--- src/rtl/gray_burst_ctrl_if.sv ---
// Command/observation bundle between a burst master and the Gray-code position sequencer.
// Latency: wires only; no state in the interface.
// Backpressure: cmd_valid/cmd_ready handshake; the sequencer is the slave side.
interface gray_burst_ctrl_if #(
  parameter int N = 4
);
  logic         cmd_valid;
  logic         cmd_ready;
  logic [N-1:0] cmd_len;
  logic         cmd_dir;
  logic         cmd_clear;
  logic         pause;
  logic         abort;
  logic [N-1:0] gray;
  logic         step;
  logic         busy;
  logic         done;
  logic         err;

  // Command master: issues bursts and run controls, observes the position.
  modport master (
    output cmd_valid, cmd_len, cmd_dir, cmd_clear, pause, abort,
    input  cmd_ready, gray, step, busy, done, err
  );

  // Sequencer: accepts bursts and publishes the Gray-coded position.
  modport slave (
    input  cmd_valid, cmd_len, cmd_dir, cmd_clear, pause, abort,
    output cmd_ready, gray, step, busy, done, err
  );
endinterface

--- src/rtl/gray_burst_ctrl.sv ---
// Burst sequencer: steps an N-bit position once per cycle and presents it Gray-coded.
// Latency: command accepted at edge k gives the first step at edge k+1; outputs are registered.
// Backpressure: cmd_ready only in IDLE; bursts are separated by a one-cycle DONE pulse.
module gray_burst_ctrl #(
  parameter int N       = 4,
  parameter bit WRAP_EN = 1'b1
) (
  input logic              clk,
  input logic              rst,
  gray_burst_ctrl_if.slave bus
);

  typedef enum logic [1:0] {
    S_IDLE  = 2'd0,
    S_RUN   = 2'd1,
    S_PAUSE = 2'd2,
    S_DONE  = 2'd3
  } state_t;

  localparam logic [N-1:0] ONE = N'(1);

  state_t       state_q, state_d;
  logic [N-1:0] bin_q,   bin_d;
  logic [N-1:0] rem_q,   rem_d;
  logic         dir_q,   dir_d;
  logic         step_q,  step_d;
  logic         err_q,   err_d;

  // The step about to be taken would leave the range (only matters when saturating).
  logic at_limit;
  assign at_limit = dir_q ? (bin_q == '0) : (bin_q == '1);

  // Next-state and datapath updates; abort beats pause beats stepping.
  always_comb begin
    state_d = state_q;
    bin_d   = bin_q;
    rem_d   = rem_q;
    dir_d   = dir_q;
    err_d   = err_q;
    step_d  = 1'b0;
    unique case (state_q)
      S_IDLE: begin
        if (bus.cmd_valid) begin
          dir_d   = bus.cmd_dir;
          rem_d   = bus.cmd_len;
          err_d   = 1'b0;
          if (bus.cmd_clear) bin_d = '0;
          state_d = (bus.cmd_len == '0) ? S_DONE : S_RUN;
        end
      end
      S_RUN: begin
        if (bus.abort) begin
          state_d = S_DONE;
        end else if (bus.pause) begin
          state_d = S_PAUSE;
        end else if (at_limit && !WRAP_EN) begin
          // Saturate: hold the position, flag it and drop the rest of the burst.
          err_d   = 1'b1;
          rem_d   = '0;
          state_d = S_DONE;
        end else begin
          bin_d   = dir_q ? (bin_q - ONE) : (bin_q + ONE);
          step_d  = 1'b1;
          rem_d   = rem_q - ONE;
          if (rem_q == ONE) state_d = S_DONE;
        end
      end
      S_PAUSE: begin
        if (bus.abort) begin
          state_d = S_DONE;
        end else if (!bus.pause) begin
          state_d = S_RUN;
        end
      end
      S_DONE: begin
        state_d = S_IDLE;
      end
      default: begin
        state_d = S_IDLE;
      end
    endcase
  end

  // State and datapath registers, cleared asynchronously.
  always_ff @(posedge clk or posedge rst) begin
    if (rst) begin
      state_q <= S_IDLE;
      bin_q   <= '0;
      rem_q   <= '0;
      dir_q   <= 1'b0;
      step_q  <= 1'b0;
      err_q   <= 1'b0;
    end else begin
      state_q <= state_d;
      bin_q   <= bin_d;
      rem_q   <= rem_d;
      dir_q   <= dir_d;
      step_q  <= step_d;
      err_q   <= err_d;
    end
  end

  assign bus.cmd_ready = (state_q == S_IDLE);
  assign bus.busy      = (state_q == S_RUN) || (state_q == S_PAUSE);
  assign bus.done      = (state_q == S_DONE);
  assign bus.gray      = bin_q ^ (bin_q >> 1);
  assign bus.step      = step_q;
  assign bus.err       = err_q;

endmodule

--- src/flat_wrapper.sv ---
// flat-port wrapper written by rule: the top's interface ports become plain ports
module gray_burst_ctrl_flat 
#(
  parameter int N       = 4,
  parameter bit WRAP_EN = 1'b1
)
  (clk, rst, bus_cmd_valid, bus_cmd_len, bus_cmd_dir, bus_cmd_clear, bus_pause, bus_abort, bus_cmd_ready, bus_gray, bus_step, bus_busy, bus_done, bus_err);
  gray_burst_ctrl_if #(.N(N)) bus_i ();
  input logic clk;
  input logic rst;
  input wire logic [$bits(bus_i.cmd_valid)-1:0] bus_cmd_valid;
  input wire logic [$bits(bus_i.cmd_len)-1:0] bus_cmd_len;
  input wire logic [$bits(bus_i.cmd_dir)-1:0] bus_cmd_dir;
  input wire logic [$bits(bus_i.cmd_clear)-1:0] bus_cmd_clear;
  input wire logic [$bits(bus_i.pause)-1:0] bus_pause;
  input wire logic [$bits(bus_i.abort)-1:0] bus_abort;
  output wire logic [$bits(bus_i.cmd_ready)-1:0] bus_cmd_ready;
  output wire logic [$bits(bus_i.gray)-1:0] bus_gray;
  output wire logic [$bits(bus_i.step)-1:0] bus_step;
  output wire logic [$bits(bus_i.busy)-1:0] bus_busy;
  output wire logic [$bits(bus_i.done)-1:0] bus_done;
  output wire logic [$bits(bus_i.err)-1:0] bus_err;
  assign bus_i.cmd_valid = bus_cmd_valid;
  assign bus_i.cmd_len = bus_cmd_len;
  assign bus_i.cmd_dir = bus_cmd_dir;
  assign bus_i.cmd_clear = bus_cmd_clear;
  assign bus_i.pause = bus_pause;
  assign bus_i.abort = bus_abort;
  assign bus_cmd_ready = bus_i.cmd_ready;
  assign bus_gray = bus_i.gray;
  assign bus_step = bus_i.step;
  assign bus_busy = bus_i.busy;
  assign bus_done = bus_i.done;
  assign bus_err = bus_i.err;
  gray_burst_ctrl #(.N(N), .WRAP_EN(WRAP_EN)) u_core (.clk(clk), .rst(rst), .bus(bus_i));
endmodule
--- config.mk ---
export PLATFORM = asap7
export DESIGN_NAME = gray_burst_ctrl_flat
export DESIGN_NICKNAME = d
export VERILOG_FILES = /design/src/rtl/gray_burst_ctrl_if.sv /design/src/rtl/gray_burst_ctrl.sv /design/src/flat_wrapper.sv
export SDC_FILE = /design/constraint.sdc
export NUM_CORES = 1
export LEC_CHECK = 0
export ABC_CLOCK_PERIOD_IN_PS = 240
export BUFFER_PORTS_ARGS = -buffer_cell BUFx2_ASAP7_75t_R
export CORE_ASPECT_RATIO = 1.4
export CORE_MARGIN = 1
export CORE_UTILIZATION = 50
export CORNER = TC
export DETAILED_ROUTE_END_ITERATION = 8
export MAX_ROUTING_LAYER = M5
export PLACE_DENSITY = 0.86
export SYNTH_ARGS = -nofsm -noshare
export SYNTH_HDL_FRONTEND = slang
export SYNTH_SLANG_ARGS = --single-unit
--- constraint.sdc ---
# times in ps, capacitances in fF
create_clock -name clk -period 240 [get_ports clk]
set_input_delay 12 -clock clk [delete_from_list [all_inputs] [get_ports clk]]
set_output_delay 12 -clock clk [all_outputs]
set_load 1 [all_outputs]
Word level (Yosys, flattened, before mapping):

Cells that the tools add are included.

* register bits after elaboration: 12
* input bits: 11

* add/subtract/negate cells: 3
* eq/ne operators: 10
* muxes and demuxes: 21
* bitwise operators: 1
* reductions and logical operators: 8

Operator list (number)
* $mux 4: 8
* $pmux 4 s2: 2
* $mux 2: 7
* $ne 2x2->1 const B: 4
* $pmux 2 s4: 1
* $sub 4x1->4 const B: 2
* $reduce_and 5->1: 1
* $add 4x1->4 const B: 1
* $eq 2x2->1 const B: 2
* $eq 4x1->1 const B: 1
* $logic_not 4->1: 1
* $ne 4x3->1 const B: 1
* $reduce_and 4->1: 1
* $xor 4x3->4: 1
* $mux 1: 3
* $ne 3x3->1 const B: 1
* $reduce_and 3->1: 1
* $eq 2x1->1 const B: 1
* $logic_not 2->1: 1
* $reduce_and 2->1: 1
* $reduce_bool 2->1: 1
* $logic_or 1x1->1: 1

Logic depth before layout (Yosys ltp):

Gate-level depths: netlist of run 1.

* depth in word-level cells: 5
* gate-level depth with buffers: 5

Worst setup path before layout of run 1:

No wires, ideal clock.

* path kind: reg2reg
* start point: reg u_core.state_q[1]
* end point: reg u_core.bin_q[3]
* setup time: 18.8 ps
* arrival: 197.6 ps
* required time: 221.2 ps
* setup slack: 23.6 ps
* cell stages (with the launch flop): 6
* buffers on the path: 0
* period minus slack after synthesis: 216.4 ps
* cell sequence: DFFASRHQNx1 INVx2 OR4x2 INVx4 AO31x2 AO22x2

* word-level cells in the longest chain between the ends: 3
* elaborated cells between the ends (all ways): 9
* classes of those cells: eq/ne: 5; mux: 1; reduce/logical: 3

RTL lines
* start: declaration: line gray_burst_ctrl.sv:22 `state_t state_q, state_d;`
* start signal: assignment: line gray_burst_ctrl.sv:94 `state_q <= state_d;`
* $eq 2x1->1 / $logic_not 2->1 (equally long branches): line gray_burst_ctrl.sv:41 `unique case (state_q)`
* $ne 2x2->1 (no source line) / $reduce_bool 2->1 (equally long branches)
* $reduce_and 5->1 (no source line)
* end signal: assignment: line gray_burst_ctrl.sv:95 `bin_q <= bin_d;`
* end: declaration: line gray_burst_ctrl.sv:23 `logic [N-1:0] bin_q, bin_d;`

Several ways; a longest one is shown, not always the timed one.
A chain may end at the register's enable or synchronous reset.

Worst setup path after layout of run 1:

* start point: reg u_core.state_q[0]
* end point: reg u_core.bin_q[3]

Same word-level chain as after synthesis.

==> results of run 1 <==
## flip-flops by register name, summed over array words and instances, names as in the netlist
| name | flops |
|---|---|
| u_core.bin_q | 4 |
| u_core.bus.step | 1 |
| u_core.dir_q | 1 |
| u_core.rem_q | 4 |
| u_core.state_q | 2 |
## final cells by class
cell class / count / area (µm²)
inverter: 14 / 0.671
sequential: 12 / 4.55
fill: 131 / 7.96
tap: 42 / 1.22
timing repair buffer: 24 / 1.81
tie: 13 / 0.569
clock buffer: 3 / 0.219
multi-input combinational: 63 / 6.88
## cells in the final DEF, fill, tap and decap left out, types with 2 or more instances in the layout
master,n
AND3x1,4
AND2x2,5
TIEHIx1,12
AO21x1,8
BUFx3,4
AOI21x1,3
AND4x1,4
INVx1,12
NOR2x1,2
XOR2x2,5
NAND2x1,6
OA21x2,7
BUFx2,23
OR4x1,4
AO32x1,2
OAI21x1,5
DFFASRHQNx1,12
## power groups by stage
stage | Sequential [mW] | Clock [mW] | Combinational (mW)
6_report | 0.138 | 0.0317 | 0.266
5_1_grt | 0.140 | 0.0338 | 0.279
4_1_cts | 0.138 | 0.0317 | 0.267
3_5_place_dp | 0.139 | 0 | 0.265
3_3_place_gp | 0.138 | 0 | 0.261
2_1_floorplan | 0.125 | 0 | 0.224
## stage by stage
step	total power, mW	instance area (µm²)
after floorplan	0.349	13.1
after global placement	0.399	15.6
after detailed placement	0.405	15.6
final	0.436	15.9
after global routing	0.453	15.9
after CTS	0.436	15.9
## worst min path at each step
stage             startpoint               to  slack, ps
2_1_floorplan            rst  u_core.bin_q[0]         16
3_3_place_gp             rst  u_core.rem_q[0]         39
3_5_place_dp             rst  u_core.rem_q[0]         39
4_1_cts        bus_cmd_valid     u_core.dir_q          6
5_1_grt        bus_cmd_valid     u_core.dir_q          5
6_report       bus_cmd_valid     u_core.dir_q          6
## cells by family after synthesis
logic type / after synthesis / synth area share, %
AO/OA/AOI/OAI: 29 / 25.4
XOR/XNOR: 5 / 6.34
adder cells (fa/ha/maj): 1 / 1.61
buffers and inverters: 20 / 8.88
flip-flops: 12 / 36.0
other: 2 / 0.692
AND/OR/NAND/NOR: 28 / 21.1
## critical path, delay by kind of cell (launching register included)
kind,cells,cell delay (ps)
flip-flops,1,80
AND/OR/NAND/NOR,1,19
AO/OA/AOI/OAI,3,73
buffers and inverters,1,34
## per-layer routing
layer / up-vias / wire, µm
M1: 379 / -
M2: 525 / 76
M3: 66 / 128
M4: 17 / 16
M5: 0 / 9
M6: 0 / 0
M7: - / 0
## repair_timing
item                                    CTS  global route
endpoints found under the setup margin    0             0
endpoints found under the hold margin    13             0
hold buffers                              2             0
==> impl_metrics.toml, run 1 <==
[pwr]
p_per_area_nw_per_um2 = 27400
internal_power_mw = 0.256
power_switching_mw = 0.179
clkPwrFrac_pct = 7.3
power_frac_comb_pct = 61.1
ir_worst_vdd_mv = 8.70
seq_power_share_pct = 31.6
power_switching_share_pct = 41.1
leakage_nw = 10.0

[timing]
maxSlewViolCount = 0
hold_viol = 0
fin_crit_ps = 224
tightest_slew_ps = 102
fin_skew_ps = 3.37
tns_ps = 0
slew_headroom_pct = 68.2
fin_ws_ps = 15.6
finalSetupViolCount = 0
rsz0062_at_grt = "no"
hold_ws_ps = 6.25
post-route-period-util_pct = 93.5
max_freq_mhz = 4460

[global_routing]
grt-busiest-layer = "M3"
grt_max_degree = 14
track_usage_pct = 8.54
grt_first_pass_wirelength_um = 395
grt_pass1_vias = 974
gr-total-overflow = 0
grtUsagem4_pct = 1.27
use_m2_pct = 13.3
m3_usage_pct = 14.1

[logic_synthesis]
ys_types = 28
syn_area_um2 = 12.6
avgSynthCellArea_um2 = 0.130
yosysWarnings = 1
synthFlopType = "DFFASRHQNx1"
synth_cells = 97
synth_seq_area_share_pct = 36.0
synth_top_cell_by_area = "DFFASRHQNx1"
synth_area_leaders = "DFFASRHQNx1, XOR2x2, OA21x2"
synth-seq-cells = 12
async_reset_ff_share_pct = 100
synth_top_cell_area_share_pct = 36.0
ys_top_cells_by_count = "DFFASRHQNx1, INVx1, AO21x1"

[setup_path]
crit_end = "u_core.bin_q[3]"
crit_start = "u_core.state_q[0]"
timing.rr.start = "u_core.state_q[0]"
critPathLaunchType = "flop"
ff2ff_path_depth = 5
cp_slowest_cell = "DFFASRHQNx1"
crit_path_cell_trace = "BUFx3 > AND3x1 > OAI21x1 > AO31x2 > AO22x2"
arrival_ps = 248
r2r_end = "u_core.bin_q[3]"
path_class = "flop to flop"
endpoint_kind = "flop"
crit_fanout = 6
rrSetupSlack_ps = 16
critical_path.max_stage_delay_ps = 80
crit_required_ps = 263

[floorplanning]
die_w_um = 6.25
dieArea_um2 = 49.7
rows = 21
start_util_pct = 52.9
die_h_um = 7.95
core_area_um2 = 23.9
ioPinCount = 20

[clock_network]
cts_resized = 0
cts_buffers = 3
cts_root_buf = "BUFx2"
cts_sinks = 12
clkLatencyLatePin_ps = 41
cts_tree = "built"
cts.clk_slew.worst_paths_ps = 23
clk_path_buf_depth = 2
cts_htree_levels = 1
cts_setup_buffers = 0

[cells_and_area]
layout-drive-gt1-share_pct = 38.8
area_delta_synth_final_pct = 26.0
diodes = 0
final_core_util_pct = 66.7
layout.nets = 143
fin_cells = 171

[detailed_routing]
ant_nets = 0
drc = 0
dr.first_iter.drc_count = 10
drt_pass1_iterations = 2
via_count = 987
wl_um = 231
via_per_inst = 5.77
routedWlPerCell_um = 1.35

[placement]
dpl_worst_slack_ps = 20.7
dp_cells = 166
gp_congestion = 0.558
io_buffers = 18
dp_hpwl_um = 190

[status]
outcome = "complete, no violations"

[min_path]
hold_depth = 3
min_path_type = "primary input to flop"

[job]
maxCapViolations = 0
Power figures use the tool's default switching activity.
==> run 2: changes to the inputs <==
- ABC_AREA: not set -> 1
- PLACE_DENSITY: 0.86 -> 0.85
==> run 2 against run 1 <==
  * Cell count is 17% higher
  * Worst hold slack better by 1.3 ps
  * Count of clock-buffer cells in the layout did not move
  * Clock power fell by 2%
  * Critical path depth grew 1
  * Utilization down 0.82 points
  * Power increased by 15%
  * Largest cell class unchanged
  * Largest power group unchanged
==> impl_metrics.toml, run 2 <==
[setup_path]
cp_slowest_cell = "DFFASRHQNx1"
path_delay_family = "buffers and inverters"
critical_path.max_stage_delay_ps = 58
endpoint_kind = "primary output"
r2r_end = "u_core.bin_q[2]"
ff2ff_path_depth = 5
path_buf_inv = 4
crit_path_cell_trace = "BUFx3 > INVx4 > NAND2x2 > BUFx3 > NAND2x1 > BUFx2"
crit_fanout = 5
critPathMostFrequentCell = "BUFx3"
rrSetupSlack_ps = 25
critPathLaunchType = "flop"
crit_required_ps = 228
arrival_ps = 209
crit_start = "u_core.state_q[0]"
path_class = "flop to primary output"
timing.rr.start = "u_core.bin_q[0]"

[global_routing]
grt_pass1_vias = 1003
gr-total-overflow = 0
grt_first_pass_wirelength_um = 403
track_usage_pct = 7.53
grt_max_degree = 13

[logic_synthesis]
async_reset_ff_share_pct = 100
synth_top_cell_by_area = "DFFASRHQNx1"
syn_area_um2 = 14.5
synth_area_leaders = "DFFASRHQNx1, NAND2x1, OAI21x1"
yosysWarnings = 1
avgSynthCellArea_um2 = 0.125
synthFlopType = "DFFASRHQNx1"
ys_top_cells_by_count = "NAND2x1, INVx1, OAI21x1"
synth_cells = 116
ys_types = 22
synth-seq-cells = 12
synth_top_cell_area_share_pct = 31.5
synth_most_common_cell = "NAND2x1"
synth_seq_area_share_pct = 31.5

[cells_and_area]
reg.largest.list = "u_core.bin_q (4), u_core.rem_q (4), u_core.state_q (2)"
final_core_util_pct = 65.8
postLayoutCellArea_um2 = 18.3
final_common_cell = "BUFx2"
layout_common_cells = "BUFx2, NAND2x1, INVx1, OAI21x1"
layout.nets = 168
diodes = 0
area_delta_synth_final_pct = 26.7
layout-drive-gt1-share_pct = 36.4

[min_path]
hold_depth = 4
min_path_type = "primary input to flop"
holdCritStartpoint = "bus_pause"
holdPathEnd = "u_core.state_q[0]"

[status]
outcome = "complete, no violations"

[placement]
io_buffers = 18
placed_area_um2 = 17.5
dp_hpwl_um = 195
gp_congestion = 0.535
dpl_worst_slack_ps = 10.8

[clock_network]
clk_path_buf_depth = 2
cts_sinks = 12
cts_root_buf = "BUFx2"
cts_tree = "built"
clkLatencyLatePin_ps = 41
cts_resized = 0
cts_buffers = 3
cts.clk_slew.worst_paths_ps = 21
cts_htree_levels = 1

[pwr]
power_switching_mw = 0.222
internal_power_mw = 0.280
power_switching_share_pct = 44.2
ir_worst_vdd_mv = 12.9
leakage_nw = 12.1
seq_power_share_pct = 24.2
clkPwrFrac_pct = 6.2
p_per_area_nw_per_um2 = 27400
power_frac_comb_pct = 69.6

[timing]
hold_viol = 0
tightest_slew_ps = 101
fin_ws_ps = 19.5
post-route-period-util_pct = 91.9
tns_ps = 0
finalSetupViolCount = 0
slew_headroom_pct = 68.6
rsz0062_at_grt = "no"
fin_skew_ps = 3.02
max_freq_mhz = 4540
maxSlewViolCount = 0
fin_crit_ps = 220

[detailed_routing]
drc = 0
wl_um = 226
routedWlPerCell_um = 1.13
via_per_inst = 4.86
drt_pass1_iterations = 2
ant_nets = 0
dr.first_iter.drc_count = 15
via_count = 972

[floorplanning]
die_w_um = 6.55
die_h_um = 8.36
ioPinCount = 20
core_area_um2 = 27.8
start_util_pct = 52.0
dieArea_um2 = 54.7
rows = 23

[job]
maxCapViolations = 0
## run 2: cell types whose count changed in the layout (fill, tap and decap cells not counted), moves of 3 or more
| cell | previous run | this run |
|---|---|---|
| OA21x2 | 7 | 3 |
| AND4x1 | 4 | 0 |
| INVx1 | 12 | 15 |
| NAND2x1 | 6 | 20 |
| BUFx3 | 4 | 10 |
| NOR2x1 | 2 | 12 |
| OAI21x1 | 5 | 13 |
| OR4x1 | 4 | 0 |
| AO21x1 | 8 | 2 |
## run 2: worst reg2reg max path: stages (launching register included)
cell and delay [ps]:
DFFASRHQNx1 77, FAx1 36, XOR2x2 33, XOR2x2 33
NAND2x1 11, OAI21x1 8
## run 2: layer usage
| metal | routed length [µm] | GRT usage (%) |
|---|---|---|
| M5 | 15 | 3.79 |
| M7 | 0 | - |
| M2 | 86 | 11.5 |
| M4 | 7 | 0.544 |
| M3 | 117 | 12.2 |
| M6 | 0 | - |
## run 2: logic make-up after synthesis
| group | Yosys count | share of synthesized area [%] |
|---|---|---|
| XOR/XNOR | 8 | 8.87 |
| other | 2 | 0.605 |
| buffers and inverters | 25 | 10.5 |
| adder cells (fa/ha/maj) | 1 | 1.41 |
| AO/OA/AOI/OAI | 23 | 17.8 |
| AND/OR/NAND/NOR | 45 | 29.3 |
| flip-flops | 12 | 31.5 |
## run 2: timing repair
action                     CTS  global route
pin swaps                    0             0
hold endpoints to repair    13             0
setup endpoints to repair    1             1
setup buffers                3             2
hold buffers                 2             0
## run 2: stage by stage
stage	std cells	hold slack [ps]	total power [mW]
2_1_floorplan	127	15.6	0.403
3_3_place_gp	190	37.6	0.446
6_report	200	7.59	0.502
4_1_cts	198	7.53	0.497
5_1_grt	200	6.70	0.524
3_5_place_dp	190	37.6	0.452
## run 2: layout make-up
| type | count | area, µm² |
|---|---|---|
| inverters | 18 | 0.860 |
| multi-input cells | 77 | 8.31 |
| repair buffers | 31 | 2.48 |
| fillers | 159 | 9.51 |
| tie cells | 13 | 0.569 |
| flip-flops and latches | 12 | 4.55 |
| clock buffers | 3 | 0.219 |
| well taps | 46 | 1.34 |
## run 2: worst max path at each step
stage	cells past startpoint	end	slack (ps)
floorplan	7	u_core.rem_q[3]	21
global placement	6	u_core.bin_q[2]	15
detailed placement	6	u_core.rem_q[3]	11
CTS	4	bus_busy	4
global route	6	bus_busy	9
finish	6	bus_busy	20
## run 2: power by group through the flow
| stage | logic (mW) | clock network [mW] | registers, mW |
|---|---|---|---|
| 3_3_place_gp | 0.310 | 0 | 0.137 |
| 3_5_place_dp | 0.313 | 0 | 0.138 |
| 6_report | 0.349 | 0.0310 | 0.122 |
| 2_1_floorplan | 0.285 | 0 | 0.118 |
| 4_1_cts | 0.337 | 0.0314 | 0.129 |
| 5_1_grt | 0.366 | 0.0336 | 0.124 |
==> run 3: changes to the inputs <==
- CTS_CLUSTER_SIZE: not set -> 28
- SETUP_SLACK_MARGIN: not set -> 20.0
==> run 3 against run 2 <==
  * Sequential power up 3%
  * Die area unchanged
  * Wire length rose by 5.3%
  * Maximum frequency rose by 3.3%
  * Clock power is essentially flat
  * Power rose by 6.7%
  * Utilization increased by 2.4 points
  * Critical path type unchanged
  * Critical endpoint is now bus_done
==> impl_metrics.toml, run 3 (same netlist as run 2, synthesis figures left out) <==
[detailed_routing]
via_per_inst = 5.00
dr.first_iter.drc_count = 9
drc = 0
via_count = 1019
routedWlPerCell_um = 1.17
ant_nets = 0
drt_pass1_iterations = 2
wl_um = 238

[floorplanning]
core_area_um2 = 27.8
dieArea_um2 = 54.7
die_w_um = 6.55
ioPinCount = 20
rows = 23
start_util_pct = 52.0
die_h_um = 8.36

[status]
outcome = "complete, no violations"

[clock_network]
cts_htree_levels = 1
cts.clk_slew.worst_paths_ps = 22
cts_sinks = 12
cts_tree = "built"
cts_buffers = 3
cts_root_buf = "BUFx2"
clk_path_buf_depth = 2
clkLatencyLatePin_ps = 41

[setup_path]
path_class = "flop to primary output"
crit_fanout = 4
critPathLaunchType = "flop"
arrival_ps = 201
endpoint_kind = "primary output"
crit_required_ps = 228

[global_routing]
grt_max_degree = 13
grt_first_pass_wirelength_um = 405
grt_pass1_vias = 1012
gr-total-overflow = 0
track_usage_pct = 7.56

[timing]
max_freq_mhz = 4680
tns_ps = 0
maxSlewViolCount = 0
slew_headroom_pct = 68.8
fin_skew_ps = 3.21
finalSetupViolCount = 0
tightest_slew_ps = 99.7
fin_ws_ps = 26.5
post-route-period-util_pct = 89.0
rsz0062_at_grt = "yes"
hold_viol = 0
fin_crit_ps = 213

[placement]
gp_congestion = 0.535
dp_hpwl_um = 195
dpl_worst_slack_ps = 10.8
io_buffers = 18
dp_cells = 190

[cells_and_area]
layout-drive-gt1-share_pct = 39.2
layout.nets = 172
fin_cells = 204
diodes = 0
fillCellCount = 148
area_delta_synth_final_pct = 31.3
reg.largest.list = "u_core.bin_q (4), u_core.rem_q (4), u_core.state_q (2)"
layout_common_cells = "BUFx2, NAND2x1, INVx1, OAI21x1, BUFx3"
final_common_cell = "BUFx2"

[pwr]
ir_worst_vdd_mv = 13.5
power.total_mw = 0.535
leakage_nw = 13.0
p_per_area_nw_per_um2 = 28200

[min_path]
min_path_type = "primary input to flop"

[job]
maxCapViolations = 0
-- run 3: path summary, 6_finish.rpt --
check | to | from | cells after the start | slack (ps)
max in group asynchronous | u_core.rem_q[3] | rst | 3 | 209
max | bus_done | u_core.state_q[1] | 4 | 27
max reg2reg | u_core.rem_q[2] | u_core.state_q[1] | 6 | 27
min in group asynchronous | u_core.bin_q[2] | rst | 3 | 8
min reg2reg | u_core.rem_q[3] | u_core.rem_q[3] | 1 | 63
min | u_core.state_q[0] | bus_pause | 4 | 7
-- run 3: layout make-up --
class | instances | area (µm²) | area share [%]
clock buffers | 3 | 0.219 | 1.15
repair buffers | 35 | 2.96 | 15.6
flip-flops and latches | 12 | 4.55 | 24.0
tie cells | 13 | 0.569 | 3.00
inverters | 18 | 0.860 | 4.53
well taps | 46 | 1.34 | 7.07
multi-input cells | 77 | 8.49 | 44.7
-- run 3: through the flow --
step	utilization [%]	instance area [µm²]	hold WS, ps
floorplan	-	14.9	15.6
global placement	62.8	17.5	37.6
detailed placement	62.8	17.5	37.6
CTS	65.6	18.3	7.53
global route	68.2	19.0	6.75
finish	68.2	19.0	7.50
-- run 3: report_power, final --
part	total [mW]	internal [mW]	switching [mW]
combinational	0.378	0.198	0.180
sequential	0.126	0.0917	0.0344
clock	0.0310	0.0129	0.0180
-- run 3: critical path: stages, from the launching register on --
cell and delay, ps:
DFFASRHQNx1 80, BUFx3 33, BUFx3 19, NOR2x1 9, BUFx2 19
-- run 3: timing repair --
| action | in CTS | in global routing |
|---|---|---|
| gates resized for setup | 1 | 5 |
| pin swaps | 0 | 3 |
| hold buffers | 2 | 0 |
| setup endpoints to repair | 9 | 5 |
| endpoints found under the hold margin | 13 | 0 |
| setup buffers | 4 | 5 |
-- run 3: per-layer routing --
metal  part of all wire [%]  routed length (µm)  up-vias  GRT usage [%]
M7                        0                   0        -              -
M6                        0                   0        0              -
M5                      5.9                  14        0           3.79
M4                      2.9                   7       11          0.544
M3                       52                 123       37           12.3
M2                       39                  92      553           11.6
M1                        -                   -      418              -
